<file path="src/rtl/mult_pkg.sv">
// Shared types and constants for the multiplier scheduler.
package mult_pkg;

    localparam int unsigned MULT_W       = 16;
    localparam int unsigned NREQ_DEFAULT = 4;

    typedef enum logic [2:0] {
        StIdle,
        StStart,
        StLda,
        StLdb,
        StWait,
        StResp
    } sched_state_t;

endpackage

</file>
<file path="src/rtl/rr_arbiter.sv">
// Combinational round-robin arbiter: grants the first request at or after ptr_i, wrapping.
module rr_arbiter
    import mult_pkg::*;
#(
    parameter  int unsigned NREQ = NREQ_DEFAULT,
    localparam int unsigned IdxW = $clog2(NREQ)
) (
    input  logic [NREQ-1:0] req_i,
    input  logic [IdxW-1:0] ptr_i,
    output logic [NREQ-1:0] gnt_o,
    output logic [IdxW-1:0] idx_o,
    output logic            valid_o
);

    // Scan from ptr_i upward; the first hit wins and later hits are masked.
    always_comb begin
        int unsigned cand;
        logic [IdxW-1:0] cand_idx;
        gnt_o    = '0;
        idx_o    = '0;
        valid_o  = 1'b0;
        cand     = 0;
        cand_idx = '0;
        for (int unsigned i = 0; i < NREQ; i++) begin
            cand     = (32'(ptr_i) + i) % NREQ;
            cand_idx = IdxW'(cand);
            if (!valid_o && req_i[cand_idx]) begin
                valid_o         = 1'b1;
                idx_o           = cand_idx;
                gnt_o[cand_idx] = 1'b1;
            end
        end
    end

endmodule

</file>
<file path="src/rtl/mult_sched.sv">
// Round-robin scheduler sharing one serial repeated-addition multiplier among NREQ requesters.
module mult_sched
    import mult_pkg::*;
#(
    parameter  int unsigned NREQ = NREQ_DEFAULT,
    localparam int unsigned W    = MULT_W,
    localparam int unsigned IdxW = $clog2(NREQ)
) (
    input  logic              clk,
    input  logic              rst,
    input  logic [NREQ-1:0]   req_valid_i,
    input  logic [NREQ*W-1:0] req_a_i,
    input  logic [NREQ*W-1:0] req_b_i,
    output logic [NREQ-1:0]   req_ready_o,
    output logic [NREQ-1:0]   rsp_valid_o,
    input  logic [NREQ-1:0]   rsp_ready_i,
    output logic [W-1:0]      rsp_data_o,
    output logic              busy_o,
    output logic              mul_start_o,
    output logic [W-1:0]      mul_in_o,
    input  logic              mul_done_i,
    input  logic [W-1:0]      mul_out_i
);

    sched_state_t    state_q, state_d;
    logic [IdxW-1:0] ptr_q, ptr_d;
    logic [IdxW-1:0] gidx_q, gidx_d;
    logic [W-1:0]    opa_q, opa_d;
    logic [W-1:0]    opb_q, opb_d;
    logic [W-1:0]    res_q, res_d;

    logic [NREQ-1:0] arb_gnt;
    logic [IdxW-1:0] arb_idx;
    logic            arb_valid;
    logic [W-1:0]    cand_a, cand_b, cand_hi, cand_lo;

    rr_arbiter #(
        .NREQ (NREQ)
    ) u_arb (
        .req_i   (req_valid_i),
        .ptr_i   (ptr_q),
        .gnt_o   (arb_gnt),
        .idx_o   (arb_idx),
        .valid_o (arb_valid)
    );

    // Operands of the candidate requester, ordered so the smaller one sets the iteration count.
    always_comb begin
        cand_a = req_a_i[arb_idx*W +: W];
        cand_b = req_b_i[arb_idx*W +: W];
        if (cand_a >= cand_b) begin
            cand_hi = cand_a;
            cand_lo = cand_b;
        end else begin
            cand_hi = cand_b;
            cand_lo = cand_a;
        end
    end

    // State and datapath registers.
    always_ff @(posedge clk or negedge rst) begin
        if (!rst) begin
            state_q <= StIdle;
            ptr_q   <= '0;
            gidx_q  <= '0;
            opa_q   <= '0;
            opb_q   <= '0;
            res_q   <= '0;
        end else begin
            state_q <= state_d;
            ptr_q   <= ptr_d;
            gidx_q  <= gidx_d;
            opa_q   <= opa_d;
            opb_q   <= opb_d;
            res_q   <= res_d;
        end
    end

    // Next-state and output decode.
    always_comb begin
        state_d     = state_q;
        ptr_d       = ptr_q;
        gidx_d      = gidx_q;
        opa_d       = opa_q;
        opb_d       = opb_q;
        res_d       = res_q;
        req_ready_o = '0;
        rsp_valid_o = '0;
        rsp_data_o  = '0;
        mul_start_o = 1'b0;
        mul_in_o    = '0;
        busy_o      = (state_q != StIdle);

        case (state_q)
            StIdle: begin
                if (arb_valid) begin
                    req_ready_o = arb_gnt;
                    gidx_d      = arb_idx;
                    opa_d       = cand_hi;
                    opb_d       = cand_lo;
                    // A zero count would make the multiplier spin 65536 times; answer directly.
                    if (cand_lo == '0) begin
                        res_d   = '0;
                        state_d = StResp;
                    end else begin
                        state_d = StStart;
                    end
                end
            end
            StStart: begin
                mul_start_o = 1'b1;
                state_d     = StLda;
            end
            StLda: begin
                mul_in_o = opa_q;
                state_d  = StLdb;
            end
            StLdb: begin
                mul_in_o = opb_q;
                state_d  = StWait;
            end
            StWait: begin
                if (mul_done_i) begin
                    res_d   = mul_out_i;
                    state_d = StResp;
                end
            end
            StResp: begin
                rsp_valid_o = NREQ'(1) << gidx_q;
                rsp_data_o  = res_q;
                if (rsp_ready_i[gidx_q]) begin
                    ptr_d   = (gidx_q == IdxW'(NREQ - 1)) ? '0 : gidx_q + IdxW'(1);
                    state_d = StIdle;
                end
            end
            default: state_d = StIdle;
        endcase
    end

endmodule

</file>
<file path="config.mk">
export PLATFORM = ihp-sg13g2
export DESIGN_NAME = mult_sched
export DESIGN_NICKNAME = d
export VERILOG_FILES = /design/src/rtl/mult_pkg.sv /design/src/rtl/rr_arbiter.sv /design/src/rtl/mult_sched.sv
export SDC_FILE = /design/constraint.sdc
export NUM_CORES = 1
export LEC_CHECK = 0
export BUFFER_PORTS_ARGS = -buffer_cell sg13g2_buf_2
export CORE_UTILIZATION = 57
export CTS_BUF_LIST = sg13g2_buf_2
export DETAILED_ROUTE_END_ITERATION = 8
export GPL_TIMING_DRIVEN = 0
export PLACE_DENSITY = 0.95
export SYNTH_ARGS = -nofsm -noshare
export SYNTH_HDL_FRONTEND = slang
export SYNTH_SLANG_ARGS = --single-unit
</file>
<file path="constraint.sdc">
create_clock -name clk -period 5.7 [get_ports clk]
set_input_delay 0.285 -clock clk [delete_from_list [all_inputs] [get_ports clk]]
set_output_delay 0.285 -clock clk [all_outputs]
set_load 0.01 [all_outputs]
</file>
Yosys cells after proc, flatten, opt, wreduce, memory -nomap -nowiden
Cells that the tools add are included.

Flip-flop bits (word level): 55. Bits of input ports: 155. Output and inout port bits: 42. Logic and storage cells: 102.

Add/sub/neg operators: 4. Magnitude comparators: 10. Equality and inequality tests: 10. Shift-type cells: 3. Muxes and demuxes: 48. Bitwise gates (word level): 3. Reductions and logical operators: 18.

Operator list (number): $shiftx A64 B7 Y16 (2); $mux W16 (6); $pmux W16 S2 (2); $mux W4 (7); $pmux W3 S6 (1); $ge A16 B16 Y1 (1); $logic_not A16 Y1 (1); $lt A2 B3 Y1 const B (5); $mux W1 (14); $mux W3 (4); $or A4 B4 Y4 (3); $bmux W1 S2 (5); $mux W2 (5); $demux W1 S2 (4); $ge A2 B1 Y1 const B (4); $ne A2 B2 Y1 const B (4); $logic_and A1 B1 Y1 (7); $eq A3 B2 Y1 const B (2); $eq A3 B3 Y1 const B (2); $add A2 B1 Y2 const B (2); $add A2 B2 Y2 const B (2); $reduce_and A2 Y1 (2); $reduce_and A4 Y1 (1); $shl A1 B2 Y4 const A (1); other kinds (7) (9).

Logic depth before layout (Yosys ltp)
Gate-level depths: netlist (run 1).

Depth after elaboration: 19. Depth in mapped cells: 17. Gate-level depth less buffers: 11.

By module
From an unflattened synthesis (run 1), not the netlist that was laid out.

Cell total of the unflattened synthesis: 497. Area, all modules: 8094.0 µm².

By module, submodules not included: mult_sched (instances 1, cells an instance 466, area an instance 7791.0 µm², seq. area each 2694.4 µm²); rr_arbiter (instances 1, cells an instance 31, area an instance 303.0 µm², seq. area each 0.0 µm²).

Least setup slack after synthesis (run 1)
No wires, ideal clock.

Kind: input-to-reg. Start: input port req_valid_i[0]. End: register opb_q[6]. Library setup time: 0.122 ns. Data arrival time: 2.051 ns. Required time: 5.578 ns. Path slack: 3.527 ns. Cell stages on the path: 15. Path buffers: 4. Cells stage by stage: buf_8 > nand2b_1 > nand3_1 > a22oi_1 > buf_4 > buf_16 > mux4_1 > xor2_1 > nor3_1 > nand4_1 > o21ai_1 > a21oi_2 > buf_8 > mux2_1 > mux2_1.

Longest elaborated chain between the ends: 15. Elaborated cells between the ends (all ways): 27. Those cells by class: order compare: 1; shift: 2; mux: 17; reduce/logical: 7.

RTL lines: start, declared (RTL line mult_sched.sv:11) `input logic [NREQ-1:0] req_valid_i,`; $bmux W1 S2 (RTL line rr_arbiter.sv:27) `if (!valid_o && req_i[cand_idx]) begin`; $mux W1 (implied by the code) (RTL line rr_arbiter.sv:27); $mux W1 (RTL line rr_arbiter.sv:27); $logic_not A1 Y1 (RTL line rr_arbiter.sv:27); $logic_and A1 B1 Y1 (RTL line rr_arbiter.sv:27); $mux W1 (RTL line rr_arbiter.sv:27); $logic_not A1 Y1 (RTL line rr_arbiter.sv:27); $logic_and A1 B1 Y1 (RTL line rr_arbiter.sv:27); $mux W1 (RTL line rr_arbiter.sv:27); $logic_not A1 Y1 (RTL line rr_arbiter.sv:27); $logic_and A1 B1 Y1 (RTL line rr_arbiter.sv:27); $mux W2 (RTL line rr_arbiter.sv:27); $shiftx A64 B7 Y16 (on tied branches) (RTL line mult_sched.sv:49, mult_sched.sv:50); $ge A16 B16 Y1 (RTL line mult_sched.sv:51) `if (cand_a >= cand_b) begin`; $mux W16 (RTL line mult_sched.sv:51); end signal, assigned (RTL line mult_sched.sv:74) `opb_q <= opb_d;`; end, declared (RTL line mult_sched.sv:29) `logic [W-1:0] opb_q, opb_d;`.

Parallel ways exist; a longest one is shown, timed or not. The select of a mux whose other input is x is not followed. A chain may end at the register's enable or synchronous reset.

Final worst setup path (run 1)
Start: register ptr_q[0]. End: register res_q[7].

Longest elaborated chain between the ends: 18. Elaborated cells between the ends (all ways): 33. Those cells by class: add/sub: 3; order compare: 1; eq/ne: 2; shift: 2; mux: 17; reduce/logical: 8.

RTL lines: start, declared (RTL line mult_sched.sv:26) `logic [IdxW-1:0] ptr_q, ptr_d;`; start signal, assigned (RTL line mult_sched.sv:71) `ptr_q <= ptr_d;`; parallel branches: the longest is 17 deep, another holds $add A2 B1 Y2; $reduce_and A4 Y1 (no line) *; end signal, assigned (RTL line mult_sched.sv:75) `res_q <= res_d;`; end, declared (RTL line mult_sched.sv:30) `logic [W-1:0] res_q, res_d;`.

Mark *: on every way between the ends. The select of a mux whose other input is x is not followed.

==> key figures, run 1 <==
Power
  – P_leak: 314.2 nW
  – Combinational share of power: 59.0%
  – Max VDD drop: 3.423 mV
  – Sw frac: 32.47%
  – Clock Power Share: 4.6%
  – Register share of total power: 36.4%
  – Pwr Density: 225.0 mW/mm^2
  – Internal power: 1.576 mW
  – Sw Pwr: 0.7578 mW

Place
  – Final HPWL from detailed placement: 19680 um
  – Port bufs: 194
  – GPL Wtd Cong: 0.6518
  – Placed cell count: 709

Worst setup path
  – CP Capture Type: flip-flop
  – Worst setup startpoint: ptr_q[0]$_DFFE_PN0P_
  – Reg-to-reg critical path startpoint: ptr_q[0]$_DFFE_PN0P_
  – R2r setup slk: 2.58 ns
  – Critical path launch point type: flip-flop
  – Worst path arrival time: 3.27 ns
  – Largest fanout on the critical path: 8
  – Critical path required time: 5.84 ns
  – Worst reg2reg path depth: 17
  – Worst reg2reg path endpoint: res_q[7]$_DFFE_PN0P_
  – WS Path Type: flip-flop to flip-flop

Drt
  – Wirelength per Cell: 31.60 um
  – Antenna Nets Post-Route: 0
  – Total Wirelength: 22720 um
  – Mean number of vias per cell: 6.633
  – DRC Markers: 0
  – DRT iter0 DRCs: 495
  – Routed vias: 4769
  – Wire length on Metal3: 9094 um
  – Metal4 WL post-DR: 2111 um
  – Drt first pass iters: 5
  – Wl on Metal2: 11500 um

Clock tree
  – Clock latency on the worst-skew pair: 0.25 ns
  – Post-CTS setup buffer count: 0
  – TritonCTS clock tree: built
  – Clock sinks: 55
  – Clk buf depth: 2
  – Number of hold buffers added after cts: 0
  – Inserted Clock Buffers: 9
  – PostCTS Resize Cnt: 0
  – CTS H-tree lvls: 3
  – Clk root buf: buf_2
  – Clk slew on worst S/H paths: 0.08 ns

STA
  – Setup TNS Final: 0 ns
  – Clock Skew: 0.002747 ns
  – Max-fanout violation count: 0
  – Actual slew at the worst max-slew pin: 0.4066 ns
  – Final Max Slew Viols: 0
  – RSZ-0062 raised after global routing: false
  – Final hold vios: 0
  – Ratio of final minimum period to clock period: 54.77%
  – Count of final setup violators: 0
  – Fin crit period: 3.122 ns
  – Slew headroom: 83.78%
  – Fmax: 320.3 MHz

Logic synthesis
  – Mapped Cells: 478
  – Synth Area per Inst: 17.28 sq um
  – Synth top area share: 32.62%
  – Syn_nets: 633
  – Synth Register Bits: 55
  – Yosys top cell by area: dfrbpq_1
  – Part of the Yosys area used for sequential elements: 32.62%
  – Syn Std Cell Area: 0.008261 sq mm
  – Main synth FF type: dfrbpq_1
  – Synth Warn #: 1
  – Ranking of synthesized cells by area: dfrbpq_1 (33%), mux4_1 (18%), mux2_1 (13%)
  – Post-synthesis cell type count: 34

GRT
  – Vias in the first global route: 4713
  – Global route overflow: 0
  – First-pass GRT wire length: 33880 um
  – GR Util Metal4: 1.249%
  – Global Route Metal2 Usage: 33.49%
  – Grt peak-use layer: Metal2
  – Largest net degree at the start of global routing: 9
  – Initial antenna violation count: 0
  – Tot GR Track Use: 12.46%
  – Metal3 Use GR: 17.14%

Floorplan
  – Die height: 155.4 um
  – Area of the die: 0.02414 sq mm
  – Tap cells: 0
  – Die width: 155.4 um
  – Initial Util: 58.75%
  – Core area: 0.01406 sq mm
  – I/O pin count: 197
  – Row count: 31

Finish
  – Layout area overhead: 25.61%
  – Layout cell share with drive strength beyond 1: 31.43%
  – Nets@finish: 875
  – N_diodes: 0
  – Most common cell after layout, fill and taps aside: buf_2
  – Filler-free cell count of the finished design: 719
  – Most frequent cells in the layout: buf_2 (205), mux2_1 (59), buf_1 (58)

Min path
  – Worst Hold Class: input port to flip-flop
  – Worst hold path startpoint: mul_out_i[0]
  – Worst Hold Depth: 3
  – Hold Path End: res_q[0]$_DFFE_PN0P_

Status
  – Status: finished, final reports clean

Job
  – Max-Cap Viols: 0
worst max path at each step:
stage,to,slack (ns),depth (start not counted)
6_report,res_q[7]$_DFFE_PN0P_,2.58,17
5_1_grt,res_q[12]$_DFFE_PN0P_,2.35,17
4_1_cts,res_q[7]$_DFFE_PN0P_,2.63,17
3_5_place_dp,res_q[7]$_DFFE_PN0P_,2.59,18
3_3_place_gp,res_q[12]$_DFFE_PN0P_,3.24,17
2_1_floorplan,opb_q[6]$_DFFE_PN0P_,3.53,15
cell type report:
| type | count | area (sq um) |
|---|---|---|
| plain buffers | 38 | 509.8 |
| flip-flops and latches | 55 | 2694 |
| multi-input cells | 349 | 4855 |
| fillers | 603 | 3685 |
| clock buffers | 9 | 81.65 |
| clock inverters | 1 | 5.443 |
| inverters | 36 | 201.4 |
| repair buffers | 231 | 2029 |
power groups by stage:
stage          Combinational, mW  Clock, mW  Sequential, mW
5_1_grt                     1.48      0.120           0.858
3_3_place_gp                1.24          0           0.847
2_1_floorplan               1.03          0           0.830
6_report                    1.38      0.107           0.849
3_5_place_dp                1.36          0           0.858
4_1_cts                     1.36      0.107           0.847
cell usage after synthesis (5+ instances only):
cell type	n
mux2_1	59
a21oi_1	43
o21ai_1	16
inv_1	35
nand2b_1	36
nor3_1	9
mux4_1	39
buf_8	10
nand2_1	27
a22oi_1	9
nor4_1	8
and3_1	5
nor2_1	36
buf_1	21
nor2b_1	20
dfrbpq_1	55
and2_1	17
layer usage:
layer   vias up  share of wire [%]
Metal2     2200                 51
Metal5        -              0.053
Metal3      309                 40
Metal1     2257                  -
Metal4        3                9.3
kinds of logic after synthesis:
family / synth area share, %
and+or+nand+nor: 18.63
muxes: 30.95
buffers and inverters: 8.610
AOI/OAI and AO/OA: 8.320
DFF: 32.62
xor gates and xnor gates: 0.8786
critical path, stage by stage, from the launching register on:
cell and delay (ns):
dfrbpq_1 0.28, nand2b_2 0.14, nand3_1 0.09, a22oi_1 0.09, buf_4 0.14, buf_16 0.08
buf_1 0.31, mux4_1 0.40, xor2_1 0.14, nor3_1 0.16, nand4_1 0.29, nor3_1 0.18
nor3_1 0.13, a22oi_1 0.14, buf_4 0.15, buf_8 0.08, buf_1 0.15, nor2_1 0.07
sequential cells by signal, indices dropped and copies added, names as in the netlist:
register  cells
gidx_q        2
opa_q        16
opb_q        16
ptr_q         2
res_q        16
state_q       3
per-stage QoR:
step / worst slack [ns] / hold WS [ns] / area [sq um] / utilization (%) / total power, mW
2_1_floorplan: 3.527 / 0.2775 / 8261 / - / 1.858
3_3_place_gp: 3.235 / 0.2929 / 10020 / 71.26 / 2.086
3_5_place_dp: 2.587 / 0.3002 / 10290 / 73.17 / 2.217
4_1_cts: 2.633 / 0.1915 / 10380 / 73.79 / 2.318
5_1_grt: 2.347 / 0.1615 / 10380 / 73.79 / 2.453
6_report: 2.578 / 0.2087 / 10380 / 73.79 / 2.334
Note: power is estimated with default switching activity, not from simulation.
==> inputs of run 2 (changes only) <==
CORE_UTILIZATION = 53   (was 57)
PLACE_DENSITY = 0.9   (was 0.95)
clock period = 3.1 ns   (was 5.7 ns; I/O delays follow)
==> key figures, run 2 (same netlist as run 1, synthesis figures left out) <==
GRT
  – Tot GR Track Use: 11.62%
  – Initial antenna violation count: 0
  – Global route overflow: 0
  – First-pass GRT wire length: 33830 um
  – Vias in the first global route: 4740
  – Largest net degree at the start of global routing: 9

STA
  – Fmax: 353.5 MHz
  – Final Max Slew Viols: 0
  – Actual slew at the worst max-slew pin: 0.2640 ns
  – Final hold vios: 0
  – Max-fanout violation count: 0
  – Count of final setup violators: 0
  – Fin crit period: 2.829 ns
  – Clock Skew: 0.01047 ns
  – Ratio of final minimum period to clock period: 91.26%
  – RSZ-0062 raised after global routing: false
  – Slew headroom: 89.47%
  – Setup ws final: 0.2711 ns
  – Setup TNS Final: 0 ns

Drt
  – DRT iter0 DRCs: 377
  – Antenna Nets Post-Route: 0
  – Drt first pass iters: 4
  – Mean number of vias per cell: 6.465
  – Total Wirelength: 22540 um
  – Routed vias: 4655
  – DRC Markers: 0
  – Wirelength per Cell: 31.31 um

Job
  – Max-Cap Viols: 0

Worst setup path
  – Critical path required time: 3.25 ns
  – Worst Path Buf+Inv: 7
  – R2r setup slk: 0.27 ns
  – Max incr delay on CP: 0.31 ns
  – Reg-to-reg critical path startpoint: ptr_q[0]$_DFFE_PN0P_
  – Critical path launch point type: flip-flop
  – Largest fanout on the critical path: 8
  – Worst path arrival time: 2.98 ns
  – CP max stage cell: mux4_1
  – Worst reg2reg path depth: 18
  – Worst setup startpoint: ptr_q[0]$_DFFE_PN0P_
  – Worst reg2reg path endpoint: res_q[8]$_DFFE_PN0P_
  – CP delay by family, top: simple AND/OR/NAND/NOR gates
  – CP Capture Type: flip-flop
  – Cell breakdown of the critical path: nand2b_2, nand3_1, a22oi_1, buf_4, buf_16, buf_8, buf_2, mux4_1, nor4_1, nand3_1, nor4_1, nand4_1, a21o_1, a22oi_1, buf_4, buf_8, buf_1, nor2_1
  – WS Path Type: flip-flop to flip-flop

Finish
  – Top flop regs: opa_q: 16 flops, opb_q: 16 flops, res_q: 16 flops
  – Layout area overhead: 25.87%
  – Most frequent cells in the layout: buf_2 (209), mux2_1 (59), dfrbpq_1 (55)
  – Most common cell after layout, fill and taps aside: buf_2
  – Filler-free cell count of the finished design: 720
  – Fin area: 0.01040 sq mm
  – FF+latch area: 0.002694 sq mm
  – # fillers: 702
  – Nets@finish: 876
  – Area of the multi-input gates: 0.004855 sq mm
  – N_diodes: 0
  – Layout cell share with drive strength beyond 1: 32.08%

Place
  – Dpl cell area: 0.01029 sq mm
  – GPL Wtd Cong: 0.6557
  – Place WS: 0.09374 ns
  – Port bufs: 194
  – Placed cell count: 709
  – Final HPWL from detailed placement: 19330 um

Min path
  – Worst hold path startpoint: mul_out_i[3]
  – Worst Hold Depth: 3
  – Hold Path End: res_q[3]$_DFFE_PN0P_
  – Worst Hold Class: input port to flip-flop

Clock tree
  – Clock latency on the worst-skew pair: 0.26 ns
  – Clock sinks: 55
  – Clk root buf: buf_2
  – Clk buf depth: 2
  – TritonCTS clock tree: built
  – Inserted Clock Buffers: 9
  – Clk slew on worst S/H paths: 0.08 ns
  – CTS H-tree lvls: 3

Floorplan
  – Initial Util: 54.93%
  – Die height: 159.8 um
  – I/O pin count: 197
  – Area of the die: 0.02555 sq mm
  – Tap cells: 0
  – Die width: 159.8 um
  – Core area: 0.01504 sq mm
  – Row count: 32

Power
  – Tot Pwr: 4.272 mW
  – Pwr Density: 410.8 mW/mm^2
  – Max VDD drop: 7.260 mV
  – P_leak: 369.4 nW

Status
  – Status: finished, final reports clean
[run 2: cell type report]
cell class / count / area share [%]
timing repair buffer: 232 / 19.72
sequential: 55 / 25.91
buffer: 38 / 4.903
inverter: 36 / 1.937
multi-input combinational: 349 / 46.69
clock buffer: 9 / 0.7852
clock inverter: 1 / 0.05235
[run 2: repair_timing]
action                     in CTS  in global routing
hold buffers                    0                  0
setup buffers                   0                  1
gates resized for setup         0                  4
setup endpoints to repair       0                 32
[run 2: worst max path at each step]
stage	to	cells after the start
6_report	res_q[8]$_DFFE_PN0P_	18
5_1_grt	res_q[7]$_DFFE_PN0P_	18
4_1_cts	opb_q[7]$_DFFE_PN0P_	16
3_5_place_dp	opa_q[3]$_DFFE_PN0P_	16
3_3_place_gp	res_q[7]$_DFFE_PN0P_	16
2_1_floorplan	opb_q[6]$_DFFE_PN0P_	14
[run 2: per-layer routing]
layer	global-route usage [%]	vias to the layer above	part of all wire (%)	routed length, um
Metal5	0	-	0	0
Metal4	0.5858	0	6.8	1526
Metal3	16.93	240	43	9606
Metal2	30.73	2161	51	11410
Metal1	-	2254	-	-
[run 2: tightest hold or removal path, delay by kind of cell]
kind / cells / cell delay, ns
AND/OR/NAND/NOR: 1 / 0.03
AO/OA/AOI/OAI: 1 / 0.06
buffers and inverters: 1 / 0.06
[run 2: per-stage QoR]
stage / hold WS [ns] / utilization [%]
2_1_floorplan: 0.2520 / -
3_3_place_gp: 0.2916 / 66.64
3_5_place_dp: 0.2985 / 68.42
4_1_cts: 0.05332 / 69.00
5_1_grt: 0.02194 / 69.15
6_report: 0.06533 / 69.15
[run 2: where the power goes]
part           total [mW]  internal [mW]  switching, mW
sequential           1.55           1.44          0.113
clock               0.195         0.0588          0.136
combinational        2.53           1.41           1.12
==> inputs of run 3 (changes only) <==
REMOVE_ABC_BUFFERS = 1   (was not set)
==> key figures, run 3 (same netlist as run 1, synthesis figures left out) <==
Drt
  – Routed vias: 4429
  – Antenna Nets Post-Route: 0
  – DRC Markers: 0
  – Total Wirelength: 21030 um
  – Wire length on Metal3: 9322 um
  – Mean number of vias per cell: 6.291
  – DRT iter0 DRCs: 313
  – Drt first pass iters: 4
  – Wl on Metal2: 10590 um
  – Wirelength per Cell: 29.87 um
  – Metal4 WL post-DR: 1046 um

Clock tree
  – TritonCTS clock tree: built
  – Number of hold buffers added after cts: 0
  – Clk slew on worst S/H paths: 0.08 ns
  – Clk root buf: buf_2
  – Clock sinks: 55
  – Inserted Clock Buffers: 9
  – Clock latency on the worst-skew pair: 0.26 ns
  – CTS H-tree lvls: 3
  – Clk buf depth: 2

Worst setup path
  – Critical path depth: 18
  – Critical path required time: 3.26 ns
  – Worst reg2reg path depth: 18
  – Most numerous cell on the critical path: buf_2
  – Critical path launch point type: flip-flop
  – Worst path arrival time: 3.08 ns
  – Max incr delay on CP: 0.26 ns
  – CP delay by family, top: buffers and inverters
  – CP max stage cell: dfrbpq_1
  – Worst Path Buf+Inv: 7
  – Largest fanout on the critical path: 8
  – Cell breakdown of the critical path: nand2b_2, nand3_1, a22oi_1, buf_2, buf_4, buf_2, buf_4, mux4_1, buf_1, nor2_1, a221oi_1, nand4_1, nor2_2, a21oi_2, buf_1, buf_2, mux2_1, mux2_1
  – CP Capture Type: flip-flop
  – WS Path Type: flip-flop to flip-flop

Finish
  – Most frequent cells in the layout: buf_2 (213), mux2_1 (59), dfrbpq_1 (55)
  – N_diodes: 0
  – Top flop regs: opa_q: 16 flops, opb_q: 16 flops, res_q: 16 flops
  – Nets@finish: 860
  – Layout area overhead: 22.07%
  – Most common cell after layout, fill and taps aside: buf_2
  – Layout cell share with drive strength beyond 1: 31.68%
  – Filler-free cell count of the finished design: 704

Floorplan
  – Row count: 32
  – Initial Util: 54.93%
  – Core area: 0.01504 sq mm
  – Die height: 159.8 um
  – Tap cells: 0
  – Area of the die: 0.02555 sq mm
  – I/O pin count: 197
  – Die width: 159.8 um

STA
  – Setup TNS Final: 0 ns
  – Final Max Slew Viols: 0
  – Slew headroom: 88.62%
  – Setup ws final: 0.1876 ns
  – Hold Slack: 0.06629 ns
  – Ratio of final minimum period to clock period: 93.95%
  – Actual slew at the worst max-slew pin: 0.2854 ns
  – Final hold vios: 0
  – Clock Skew: 0.006565 ns
  – Fin crit period: 2.912 ns
  – Count of final setup violators: 0
  – Max-fanout violation count: 0
  – Fmax: 343.4 MHz

Power
  – Pwr Density: 402.7 mW/mm^2
  – Sw frac: 31.74%
  – P_leak: 380.0 nW
  – Internal power: 2.772 mW
  – Max VDD drop: 8.542 mV
  – Sw Pwr: 1.289 mW
  – Combinational share of power: 56.6%
  – Register share of total power: 38.3%
  – Clock Power Share: 5.1%

Place
  – Place WS: -0.4122 ns
  – Final HPWL from detailed placement: 17840 um
  – Placed cell count: 691
  – Port bufs: 196
  – GPL Wtd Cong: 0.6256

GRT
  – First-pass GRT wire length: 31740 um
  – Initial antenna violation count: 0
  – GR Util Metal4: 0.2130%
  – Global route overflow: 0
  – Vias in the first global route: 4473
  – Global Route Metal2 Usage: 27.91%
  – Largest net degree at the start of global routing: 9
  – Grt peak-use layer: Metal2
  – Tot GR Track Use: 10.82%
  – Metal3 Use GR: 16.55%

Job
  – Max-Cap Viols: 0

Status
  – Status: finished, final reports clean

Min path
  – Worst Hold Class: input port to flip-flop
  – Worst Hold Depth: 3
run 3: cell count changes in the layout (fill, tap and decap cells not counted), sizes merged:
cell / delta
buf: -16
run 3: cell type report:
cell class / instances / area, sq um
fill: 729 / 4953
multi-input combinational: 349 / 4866
inverter: 36 / 201.4
sequential: 55 / 2694
clock buffer: 9 / 81.65
timing repair buffer: 254 / 2235
clock inverter: 1 / 5.443
run 3: what timing repair did:
item | CTS | global route
endpoints found under the setup margin | 47 | 45
pin swaps | 1 | 0
setup buffers | 2 | 1
resized for setup | 7 | 7
run 3: worst reg2reg max path, stage delays in order (launching register included):
cell,delay [ns]
dfrbpq_1,0.26
nand2b_2,0.13
nand3_1,0.09
a22oi_1,0.10
buf_2,0.17
buf_4,0.18
buf_2,0.18
buf_4,0.20
mux4_1,0.24
buf_1,0.13
nor2_1,0.05
a221oi_1,0.15
nand4_1,0.20
nor2_2,0.11
a21oi_2,0.09
buf_1,0.12
buf_2,0.16
mux2_1,0.15
mux2_1,0.12
run 3: worst paths after layout:
kind | startpoint | to | slack [ns]
worst max-delay path | ptr_q[0]$_DFFE_PN0P_ | opb_q[2]$_DFFE_PN0P_ | 0.19
worst min-delay path | mul_out_i[1] | res_q[1]$_DFFE_PN0P_ | 0.07
worst max register to register | ptr_q[0]$_DFFE_PN0P_ | opb_q[2]$_DFFE_PN0P_ | 0.19
worst min register to register | opa_q[15]$_DFFE_PN0P_ | opa_q[15]$_DFFE_PN0P_ | 0.32
max in group asynchronous | rst | opa_q[0]$_DFFE_PN0P_ | 2.33
min in group asynchronous | rst | opb_q[5]$_DFFE_PN0P_ | 0.41
run 3: per-stage QoR:
stage | util, % | area, sq um | power [mW]
finish | 67.06 | 10080 | 4.061
global route | 67.06 | 10080 | 4.314
CTS | 66.84 | 10050 | 4.050
detailed placement | 66.02 | 9928 | 3.845
global placement | 63.37 | 9529 | 3.934
floorplan | - | 7751 | 3.456
run 3: metal layers:
metal | up-vias | part of all wire (%)
Metal1 | 2218 | -
Metal5 | - | 0.31
Metal4 | 5 | 5.0
Metal3 | 161 | 44
Metal2 | 2045 | 50
run 3: power groups by stage:
| stage | registers, mW | logic [mW] | clock network, mW |
|---|---|---|---|
| 2_1_floorplan | 1.57 | 1.89 | 0 |
| 3_3_place_gp | 1.61 | 2.32 | 0 |
| 3_5_place_dp | 1.58 | 2.26 | 0 |
| 4_1_cts | 1.56 | 2.28 | 0.209 |
| 5_1_grt | 1.58 | 2.49 | 0.236 |
| 6_report | 1.56 | 2.30 | 0.206 |
